**src/rtl/mean_pkg.sv**
```systemverilog
// Shared constants and FSM encoding for the time-multiplexed mean-neuron scheduler.
package mean_pkg;

    localparam int W                  = 20;
    localparam int N_IN               = 9;
    localparam int N_OUT              = 2;
    localparam int ENTRIES_PER_NEURON = N_IN + 1;
    localparam int ADDR_W             = 5;

    typedef enum logic [1:0] {
        IDLE   = 2'd0,
        RUN    = 2'd1,
        FINISH = 2'd2
    } state_t;

endpackage

```
**src/rtl/mean_acc.sv**
```systemverilog
// Gated signed accumulator: adds data when gate is set, and on the bias entry
// presents acc+bias on sum while clearing itself for the next neuron.
module mean_acc #(
    parameter int W = 20
) (
    input  logic                clk,
    input  logic                rst,
    input  logic                clr,
    input  logic                absorb,
    input  logic                gate,
    input  logic                load,
    input  logic signed [W-1:0] data,
    output logic signed [W-1:0] sum
);

    logic signed [W-1:0] acc;
    logic signed [W-1:0] term;

    assign term = gate ? data : '0;
    assign sum  = acc + term;

    always_ff @(posedge clk or posedge rst) begin
        if (rst) begin
            acc <= '0;
        end else if (clr) begin
            acc <= '0;
        end else if (absorb) begin
            acc <= load ? '0 : sum;
        end
    end

endmodule

```
**src/rtl/mean_scheduler.sv**
```systemverilog
// Streams N_OUT*(N_IN+1) weight/bias words from memory through one accumulator
// and publishes one signed mean-neuron result per neuron.
module mean_scheduler
    import mean_pkg::*;
#(
    parameter int W     = mean_pkg::W,
    parameter int N_IN  = mean_pkg::N_IN,
    parameter int N_OUT = mean_pkg::N_OUT
) (
    input  logic                clk,
    input  logic                rst,
    input  logic                start,
    input  logic [N_IN-1:0]     x_in,
    output logic                w_rd,
    output logic [ADDR_W-1:0]   w_addr,
    input  logic signed [W-1:0] w_data,
    output logic                busy,
    output logic                done,
    output logic signed [W-1:0] c_out0,
    output logic signed [W-1:0] c_out1
);

    localparam int EPN  = N_IN + 1;
    localparam int PW   = $clog2(EPN);
    localparam int NW   = (N_OUT > 1) ? $clog2(N_OUT) : 1;
    localparam int LAST = N_OUT * EPN - 1;
    localparam logic [ADDR_W-1:0] LAST_ADDR = ADDR_W'(LAST);
    localparam logic [PW-1:0]     BIAS_POS  = PW'(N_IN);

    state_t state, state_nxt;
    logic   accept;

    logic [ADDR_W-1:0] addr;
    logic [PW-1:0]     pos;
    logic [NW-1:0]     neu;
    logic [N_IN-1:0]   x_lat;

    // Read-issue stage delayed by one cycle: describes the word on w_data now.
    logic              pend;
    logic [PW-1:0]     pend_pos;
    logic [NW-1:0]     pend_neu;
    logic              pend_last;

    logic [EPN-1:0]      x_ext;
    logic                gate;
    logic                is_bias;
    logic signed [W-1:0] sum;
    logic signed [W-1:0] c_reg [N_OUT];

    always_ff @(posedge clk or posedge rst) begin
        if (rst) state <= IDLE;
        else     state <= state_nxt;
    end

    always_comb begin
        state_nxt = state;
        accept    = 1'b0;
        case (state)
            IDLE: begin
                if (start) begin
                    state_nxt = RUN;
                    accept    = 1'b1;
                end
            end
            RUN: begin
                if (addr == LAST_ADDR) state_nxt = FINISH;
            end
            FINISH: begin
                if (pend && pend_last) state_nxt = IDLE;
            end
            default: state_nxt = IDLE;
        endcase
    end

    assign w_rd   = (state == RUN);
    assign w_addr = addr;
    assign busy   = (state != IDLE);

    // Address, in-neuron position and neuron index advance together so no multiply is needed.
    always_ff @(posedge clk or posedge rst) begin
        if (rst) begin
            addr  <= '0;
            pos   <= '0;
            neu   <= '0;
            x_lat <= '0;
        end else if (accept) begin
            addr  <= '0;
            pos   <= '0;
            neu   <= '0;
            x_lat <= x_in;
        end else if (state == RUN) begin
            if (addr == LAST_ADDR) begin
                addr <= '0;
                pos  <= '0;
                neu  <= '0;
            end else begin
                addr <= addr + 1'b1;
                if (pos == BIAS_POS) begin
                    pos <= '0;
                    neu <= neu + 1'b1;
                end else begin
                    pos <= pos + 1'b1;
                end
            end
        end
    end

    always_ff @(posedge clk or posedge rst) begin
        if (rst) begin
            pend      <= 1'b0;
            pend_pos  <= '0;
            pend_neu  <= '0;
            pend_last <= 1'b0;
            done      <= 1'b0;
        end else begin
            pend      <= w_rd;
            pend_pos  <= pos;
            pend_neu  <= neu;
            pend_last <= w_rd && (addr == LAST_ADDR);
            done      <= (state == FINISH) && pend && pend_last;
        end
    end

    // Bias slot carries a forced-one select bit so the bias always adds.
    assign x_ext   = {1'b1, x_lat};
    assign gate    = x_ext[pend_pos];
    assign is_bias = (pend_pos == BIAS_POS);

    mean_acc #(.W(W)) u_acc (
        .clk    (clk),
        .rst    (rst),
        .clr    (accept),
        .absorb (pend),
        .gate   (gate),
        .load   (is_bias),
        .data   (w_data),
        .sum    (sum)
    );

    always_ff @(posedge clk or posedge rst) begin
        if (rst) begin
            for (int n = 0; n < N_OUT; n++) c_reg[n] <= '0;
        end else if (pend && is_bias) begin
            for (int n = 0; n < N_OUT; n++) begin
                if (pend_neu == NW'(n)) c_reg[n] <= sum;
            end
        end
    end

    assign c_out0 = c_reg[0];
    assign c_out1 = c_reg[1];

endmodule

```
**config.mk**
```make
export PLATFORM = ihp-sg13g2
export DESIGN_NAME = mean_scheduler
export DESIGN_NICKNAME = d
export VERILOG_FILES = /design/src/rtl/mean_pkg.sv /design/src/rtl/mean_acc.sv /design/src/rtl/mean_scheduler.sv
export SDC_FILE = /design/constraint.sdc
export NUM_CORES = 1
export LEC_CHECK = 0
export ABC_AREA = 1
export BUFFER_PORTS_ARGS = -buffer_cell sg13g2_buf_2
export CAP_MARGIN = 20
export CORE_MARGIN = 20
export CORE_UTILIZATION = 30
export CTS_CLUSTER_DIAMETER = 100
export DETAILED_ROUTE_END_ITERATION = 6
export GPL_ROUTABILITY_DRIVEN = 0
export PLACE_DENSITY = 0.5
export SLEW_MARGIN = 25
export SYNTH_ARGS = -nofsm -noshare
export SYNTH_HDL_FRONTEND = slang
export SYNTH_SLANG_ARGS = --single-unit
```
**constraint.sdc**
```tcl
create_clock -name clk -period 4.6 [get_ports clk]
set_clock_uncertainty 0.05 [all_clocks]
set_input_delay 0.46 -clock clk [delete_from_list [all_inputs] [get_ports clk]]
set_output_delay 0.46 -clock clk [all_outputs]
set_load 0.01 [all_outputs]
```
# [Yosys cells after proc, flatten, opt, wreduce, memory -nomap -nowiden]
# Cells that the tools add are included.
[totals] reg_bits=89 out_inout_bits=48 wordCells=64
[op_classes] add_sub_neg=4 order_cmp=1 eq_ne=8 mux=23 n_bitwise=1 n_reduce_logical=14
[op_table] op="20-bit two-way mux" count=4
[op_table] op="20-bit adder" count=1
[op_table] op="4-bit two-way mux" count=4
[op_table] op="5-bit two-way mux" count=3
[op_table] op="4-bit == test (second input constant)" count=2
[op_table] op="1-bit two-way mux" count=7
[op_table] op="2-bit two-way mux" count=3
[op_table] op="2-bit case mux with 3 select lines" count=1
[op_table] op="2-bit AND reduction" count=3
[op_table] op="2-bit nonzero test" count=3
[op_table] op="5-bit by 1-bit adder with 5-bit output (second input constant)" count=1
[op_table] op="5-bit == test (second input constant)" count=1
[op_table] op="1-bit logical AND" count=5
[op_table] op="4-bit by 5-bit less-than comparator with 1-bit output (second input constant)" count=1
[op_table] op="4-bit by 1-bit adder with 4-bit output (second input constant)" count=1
[op_table] op="1-bit binary-select mux with 4-bit select" count=1
[op_table] op="2-bit inequality test (second input constant)" count=2
[op_table] op="3-bit AND reduction" count=1
[op_table] op="3-bit nonzero test" count=1
[op_table] op="2-bit by 1-bit == test with 1-bit output (second input constant)" count=1
[op_table] op="2-bit == test (second input constant)" count=1
[op_table] op="2-bit zero test" count=1
[op_table] op="2-bit by 1-bit inequality test with 1-bit output (second input constant)" count=1
[op_table] op="1-bit adder (second input constant)" count=1
[op_table] op="1-bit NOT" count=1

# [Logic depth before layout (Yosys ltp)]
# Gate-level depths: netlist of the first run.
[logic_depth] ltp_word=7 ltp_mapped=33 ltp_nobuf=32

# [Cells and area by module]
# A second synthesis of the first run with hierarchy kept.
[hier_totals] cells_unflattened=544 area_unflattened_um2=8398.9
[by_module_without_submodules] mod="mean_scheduler" n_inst=1 cells_each=298 area_per_inst_um2=5455.9
[by_module_without_submodules] mod="mean_acc" n_inst=1 cells_each=246 area_per_inst_um2=2943.0

# [Least setup slack after synthesis of the first run]
# OpenSTA, ideal clock, no wires.
[synth_path] path_type="flip-flop to flip-flop" from="register pend_pos[2]" to="register u_acc.acc[16]" setup_time_ns=0.130 arrival_ns=2.055 required_ns=4.420 slack_ns=2.365 stages_incl_launch_ff=32 path_buffers=1 period_less_slack_ns=2.235 path_cell_list="dfrbpq_1 buf_8 nor2_2 nor2b_2 nand2_1 nand3_1 nand3_1 nand2_2 nand3_1 o21ai_1 nand2_2 nand2_2 nand2_2 nand2_2 nand2_2 nand2_2 nand2_2 nand3_1 nand2_2 o21ai_1 nand2_2 nand2_2 nand2_2 nand2_2 nand3_1 nand2_2 nand2_2 nand2_2 nand2_1 nand2_2 nand3_1 o21ai_1"
[synth_via] elab_chain_cells=7 word_cells_on_any_way=8 classes_between="add/sub: 1; eq/ne: 1; mux: 6"
[synth_rtl] item="from (decl)" line="mean_scheduler.sv:40" source="logic [PW-1:0] pend_pos;"
[synth_rtl] item="from (signal assigned)" line="mean_scheduler.sv:117" source="pend_pos <= pos;"
[synth_rtl] item="1-bit binary-select mux with 4-bit select" line="mean_scheduler.sv:126" source="assign gate = x_ext[pend_pos];"
[synth_rtl] item="1-bit two-way mux (implied by the code)" line="mean_scheduler.sv:126"
[synth_rtl] item="20-bit two-way mux" line="mean_acc.sv:19" source="assign term = gate ? data : '0;"
[synth_rtl] item="20-bit adder" line="mean_acc.sv:20" source="assign sum = acc + term;"
[synth_rtl] item="20-bit two-way mux *" line="mean_acc.sv:28" source="acc <= load ? '0 : sum;"
[synth_rtl] item="20-bit two-way mux *" line="mean_acc.sv:27" source="end else if (absorb) begin"
[synth_rtl] item="20-bit two-way mux *" line="mean_acc.sv:25" source="end else if (clr) begin"
[synth_rtl] item="to (signal assigned)" line="mean_acc.sv:28"
[synth_rtl] item="to (decl)" line="mean_acc.sv:16" source="logic signed [W-1:0] acc;"
# Every way passes the cells marked *; elsewhere a longest branch is shown, timed or not. The select of a mux whose other input is x is not followed.
# A chain may end at the register's enable or synchronous reset.

# [Final worst setup path of the first run]
[layout_path] from="register pend_pos[2]" to="register c_reg (netlist bit c_out0[18])"
[layout_via] elab_chain_cells=4 word_cells_on_any_way=7 classes_between="add/sub: 1; eq/ne: 1; mux: 3; reduce/logical: 2"
[layout_rtl] item="1-bit binary-select mux with 4-bit select" line="mean_scheduler.sv:126"
[layout_rtl] item="1-bit two-way mux (implied by the code)" line="mean_scheduler.sv:126"
[layout_rtl] item="20-bit two-way mux" line="mean_acc.sv:19"
[layout_rtl] item="20-bit adder" line="mean_acc.sv:20"
[layout_rtl] item="to (signal, indexed assignment)" line="mean_scheduler.sv:145" source="if (pend_neu == NW'(n)) c_reg[n] <= sum;"
[layout_rtl] item="to (decl)" line="mean_scheduler.sv:48" source="logic signed [W-1:0] c_reg [N_OUT];"
# Several ways; a longest one is shown, not always the timed one. The select of a mux whose other input is x is not followed.

==> results of run 1 <==
placed cells by master, fill, tap and decap left out, drive strengths merged:
cell	count
and2	1
a221oi	1
nand4	1
nand2b	11
inv	68
nor3	6
and3	1
dfrbpq	89
mux2	6
xnor2	10
o21ai	36
xor2	11
nand2	96
buf	128
a21oi	56
nor2b	11
nor2	77
nand3	25
cell families after synthesis:
kind of cell | share of synthesized area
muxes | 0.0137
xor gates and xnor gates | 0.0383
buffers and inverters | 0.0590
DFF | 0.548
AOI/OAI and AO/OA | 0.107
and+or+nand+nor | 0.235
sequential cells by signal, summed over array words and instances (netlist names):
signal and cells:
c_out0 20, c_out1 20, u_acc.acc 20, x_lat 9, w_addr 5, pend_pos 4
pos 4, state 2, done 1, neu 1, pend 1, pend_last 1
pend_neu 1
metrics by stage:
stage / power (uW) / hold WS, ns / instances
final: 3820 / 0.159 / 634
after floorplan: 2640 / 0.143 / 515
after CTS: 3860 / 0.159 / 634
after detailed placement: 3080 / 0.151 / 610
after global placement: 3060 / 0.149 / 610
after global routing: 4080 / 0.169 / 634
cell type report:
class	instances	area (sq um)	area share
Clock buffer	17	749	0.0783
Clock inverter	7	38.1	0.00398
Inverter	61	337	0.0353
Multi-Input combinational cell	349	3130	0.328
Sequential cell	89	4360	0.456
Timing Repair Buffer	111	949	0.0992
how the worst max path moves through the flow:
stage	to	slack, ns	depth (start not counted)
after floorplan	c_out0[0]	2.34	1
after CTS	c_out0[18]	2.02	31
after detailed placement	c_out1[19]	2.03	32
final	c_out0[18]	2.00	31
after global routing	c_out0[18]	1.66	31
after global placement	c_out1[18]	2.06	28
metal layers:
| metal | global-route usage | vias up |
|---|---|---|
| Metal2 | 0.124 | 1572 |
| Metal1 | - | 1943 |
| Metal3 | 0.0873 | 29 |
| Metal5 | 0 | - |
| Metal4 | 0 | 0 |
report_power, final:
group,total [uW],internal (uW),switching [uW]
clock,769,525,244
combinational,1320,516,809
sequential,1720,1580,140
==> impl_metrics.env, run 1 <==
export IMPL_cts_buffers=17
export IMPL_power_leakage_uw=1.07
export IMPL_routed_wl_metal4_um=161
export IMPL_worst_path_most_repeated_cell="nand2_2"
export IMPL_min_from="neu"
export IMPL_ant_nets=0
export IMPL_grt_pass1_vias=3801
export IMPL_fp_dieW_um=203
export IMPL_critical_path_buf_inv_count=1
export IMPL_cts_hold_buf=0
export IMPL_nNetsFinal=661
export IMPL_antenna_found_initial=0
export IMPL_min_to="pend_neu"
export IMPL_drt_first_pass_iters=4
export IMPL_place_hpwl_mm=12.3
export IMPL_fin_area_sq_mm=0.00957
export IMPL_regToRegSetupSlack_ns=2.00
export IMPL_start_kind="register"
export IMPL_place_ws_ns=2.03
export IMPL_yosys_warnings=1
export IMPL_ir_worst_vdd_mv=3.81
export IMPL_ys_seq_elements=89
export IMPL_synth_cell_types=23
export IMPL_r2r_start="pend_pos[2]"
export IMPL_cts_resized=0
export IMPL_cts_root_buf="buf_8"
export IMPL_drt_vias_per_instance=5.59
export IMPL_drtIter0Drc=117
export IMPL_drcViolationCount=0
export IMPL_ys_top_cells_by_count="dfrbpq_1, nor2_1, nand2_1"
export IMPL_metal3_wirelength_mm=7.21
export IMPL_h_tree_depth=4
export IMPL_critPathRequiredTime_ns=4.71
export IMPL_post_route_min_period_ns=2.60
export IMPL_fin_util=0.370
export IMPL_metal2_length_mm=8.08
export IMPL_tns_ns=0
export IMPL_yosysMostFrequentCell="dfrbpq_1"
export IMPL_placed_cell_area_sq_mm=0.00878
export IMPL_synth_area_top_cells="dfrbpq_1, nor2_1, nand2_1"
export IMPL_critPathKind="reg -> reg"
export IMPL_setup_ws_ns=2.00
export IMPL_path_max_fanout=8
export IMPL_grt_max_degree=17
export IMPL_postSynthCellCount=515
export IMPL_crit_family="simple AND/OR/NAND/NOR gates"
export IMPL_min_period_over_period=0.565
export IMPL_die_h_um=203
export IMPL_cts_setup_buffers=0
export IMPL_synth_flop_cell="dfrbpq_1"
export IMPL_max_stage_delay_ns=0.26
export IMPL_end_kind="register"
export IMPL_drive_gt1_frac=0.197
export IMPL_slew_headroom=0.848
export IMPL_worstRegToRegCells=31
export IMPL_core_area_sq_mm=0.0258
export IMPL_row_count=42
export IMPL_drv_fanout=1
export IMPL_hold_path_class="reg -> reg"
export IMPL_routedWlPerCell_um=24.4
export IMPL_cp_slowest_cell="dfrbpq_1"
export IMPL_cts_buffer_depth=2
export IMPL_status="finished with violations"
export IMPL_clock_latency_ns=0.30
export IMPL_routed_wl_mm=15.5
export IMPL_whs_path_depth=0
export IMPL_grt_usage=0.0518
export IMPL_antenna_cells=0
export IMPL_worstMarginPinSlew_ns=0.382
export IMPL_synth_avg_cell_area_sq_um=15.5
export IMPL_die_area_sq_mm=0.0412
export IMPL_power_per_cell_area_mw_per_mm2=399
export IMPL_r2r_end="c_out0[18]"
export IMPL_violations="max-fanout violations"
export IMPL_yosysTopAreaCellShare=0.548
export IMPL_rsz0062_at_grt="false"
export IMPL_finalHoldViolCount=0
export IMPL_critical_path_arrival_ns=2.71
export IMPL_dr_total_vias=3544
export IMPL_syn_cell_area_sq_mm=0.00796
export IMPL_cap_violations=0
export IMPL_io_pin_count=80
export IMPL_startpoint="pend_pos[2]"
export IMPL_dr_max_layer_used="Metal4"
export IMPL_area_delta_synth_final_pct=20.1
export IMPL_setup_violations_final=0
export IMPL_clkSinkCount=89
export IMPL_overflow=0
export IMPL_clk_pin_slew_ns=0.03
export IMPL_cts_tree="done"
export IMPL_synthesis_nets=547
export IMPL_start_util=0.308
export IMPL_seq_area_frac_synth=0.548
export IMPL_fill_cells=1683
export IMPL_max_freq_mhz=385
export IMPL_port_buffers=79
export IMPL_taps=0
export IMPL_slew_viol_final=0
export IMPL_yosys_area_top_type="dfrbpq_1"
export IMPL_grt_pass1_wl_mm=24.5
No activity file was read; power rests on OpenSTA's default activity.
==> inputs of run 2 (changes only) <==
==> constraint.sdc (replaced) <==
create_clock -name clk -period 2.5 [get_ports clk]
set_clock_uncertainty 0.05 [all_clocks]
set_input_delay 0.25 -clock clk [delete_from_list [all_inputs] [get_ports clk]]
set_output_delay 0.25 -clock clk [all_outputs]
set_load 0.01 [all_outputs]
==> impl_metrics.env, run 2 (synthesis gave the netlist of run 1 again) <==
export IMPL_grt_pass1_vias=3851
export IMPL_placed_cell_area_sq_mm=0.00882
export IMPL_place_hpwl_mm=12.4
export IMPL_cts_buffer_depth=2
export IMPL_seq_area_sq_mm=0.00436
export IMPL_dr_total_vias=3629
export IMPL_critical_path_arrival_ns=2.46
export IMPL_slew_headroom=0.737
export IMPL_worstMarginPinSlew_ns=0.659
export IMPL_setup_violations_final=0
export IMPL_stdcell_count=651
export IMPL_taps=0
export IMPL_worstRegToRegCells=30
export IMPL_worst_path_most_repeated_cell="nand2_2"
export IMPL_hold_path_class="in -> reg"
export IMPL_rsz0062_at_grt="true"
export IMPL_end_kind="register"
export IMPL_status="finished with violations"
export IMPL_min_period_over_period=0.948
export IMPL_clkSinkCount=89
export IMPL_routedWlPerCell_um=24.3
export IMPL_port_buffers=79
export IMPL_nNetsFinal=678
export IMPL_drtIter0Drc=92
export IMPL_die_h_um=203
export IMPL_violations="max-fanout violations"
export IMPL_dp_cells=615
export IMPL_row_count=42
export IMPL_antenna_found_initial=0
export IMPL_layout_commonest_cell="dfrbpq_1"
export IMPL_clk_pin_slew_ns=0.03
export IMPL_power_per_cell_area_mw_per_mm2=737
export IMPL_metal3_wirelength_mm=7.34
export IMPL_clock_latency_ns=0.30
export IMPL_routed_wl_mm=15.8
export IMPL_critPathKind="reg -> reg"
export IMPL_cp_slowest_cell="dfrbpq_2"
export IMPL_r2r_start="pend_pos[2]"
export IMPL_finalHoldViolCount=0
export IMPL_fill_cells=1674
export IMPL_startpoint="pend_pos[2]"
export IMPL_io_pin_count=80
export IMPL_post_route_min_period_ns=2.37
export IMPL_r2r_end="c_out0[18]"
export IMPL_grt_pass1_wl_mm=25.1
export IMPL_tns_ns=0
export IMPL_core_area_sq_mm=0.0258
export IMPL_antenna_cells=0
export IMPL_cts_root_buf="buf_8"
export IMPL_metal2_length_mm=8.30
export IMPL_area_delta_synth_final_pct=22.4
export IMPL_fin_area_sq_mm=0.00975
export IMPL_multi_input_area_sq_mm=0.00317
export IMPL_dr_max_layer_used="Metal5"
export IMPL_h_tree_depth=4
export IMPL_cts_tree="done"
export IMPL_cap_violations=0
export IMPL_routed_wl_metal4_um=171
export IMPL_crit_end="c_out0[18]"
export IMPL_grt_max_degree=17
export IMPL_ant_nets=0
export IMPL_die_area_sq_mm=0.0412
export IMPL_start_util=0.308
export IMPL_drv_fanout=1
export IMPL_drt_first_pass_iters=4
export IMPL_path_max_fanout=7
export IMPL_drcViolationCount=0
export IMPL_slew_viol_final=0
export IMPL_cts_buffers=17
export IMPL_regToRegSetupSlack_ns=0.13
export IMPL_drive_gt1_frac=0.215
export IMPL_fp_dieW_um=203
export IMPL_max_stage_delay_ns=0.22
export IMPL_overflow=0
export IMPL_power_leakage_uw=1.06
export IMPL_critPathRequiredTime_ns=2.60
export IMPL_whs_path_depth=3
export IMPL_drt_vias_per_instance=5.57
export IMPL_mostFrequentLayoutCells="dfrbpq_1, buf_2, nor2_1"
export IMPL_ir_worst_vdd_mv=14.2
export IMPL_max_freq_mhz=422
export IMPL_grt_usage=0.0526
export IMPL_start_kind="register"
run 2: per-stage QoR:
stage | hold slack, ns | setup WS (ns) | total power (uW) | utilization
6_report | 0.0823 | 0.131 | 7190 | 0.377
5_1_grt | 0.0699 | -0.0761 | 7680 | 0.377
4_1_cts | 0.0624 | 0.00137 | 7150 | 0.372
3_5_place_dp | 0.148 | 0.0120 | 5700 | 0.341
3_3_place_gp | 0.149 | 0.0694 | 5660 | 0.341
2_1_floorplan | 0.143 | 0.265 | 4860 | -
run 2: worst min path at each step:
| stage | from | endpoint |
|---|---|---|
| 2_1_floorplan | neu | pend_neu |
| 3_3_place_gp | neu | pend_neu |
| 3_5_place_dp | neu | pend_neu |
| 4_1_cts | x_in[2] | x_lat[2] |
| 5_1_grt | x_in[2] | x_lat[2] |
| 6_report | x_in[2] | x_lat[2] |
run 2: per-layer routing:
| metal | track usage | vias to the layer above |
|---|---|---|
| Metal3 | 0.0893 | 55 |
| Metal5 | 0 | - |
| Metal1 | - | 1977 |
| Metal2 | 0.125 | 1591 |
| Metal4 | 0 | 6 |
run 2: area by class of cell:
type / count / area share
Timing Repair Buffer: 128 / 0.112
Multi-Input combinational cell: 349 / 0.325
Inverter: 61 / 0.0346
Sequential cell: 89 / 0.448
Clock inverter: 7 / 0.00391
Clock buffer: 17 / 0.0769
run 2: repair_timing:
item,in CTS,in global routing
setup buffers,0,12
endpoints found under the hold margin,0,0
setup endpoints to repair,0,21
resized for setup,0,13
hold buffers,0,0
run 2: report_power, final:
group	switching [uW]	internal [uW]
sequential	252	2910
combinational	1550	1050
clock	453	965
total	2260	4930
run 2: critical path: cells and delay by family (launching register included):
family	cells	cell delay, ns
buffers and inverters	1	0.09
AO/OA/AOI/OAI	2	0.19
flip-flops	1	0.22
XOR/XNOR	1	0.14
AND/OR/NAND/NOR	26	1.52
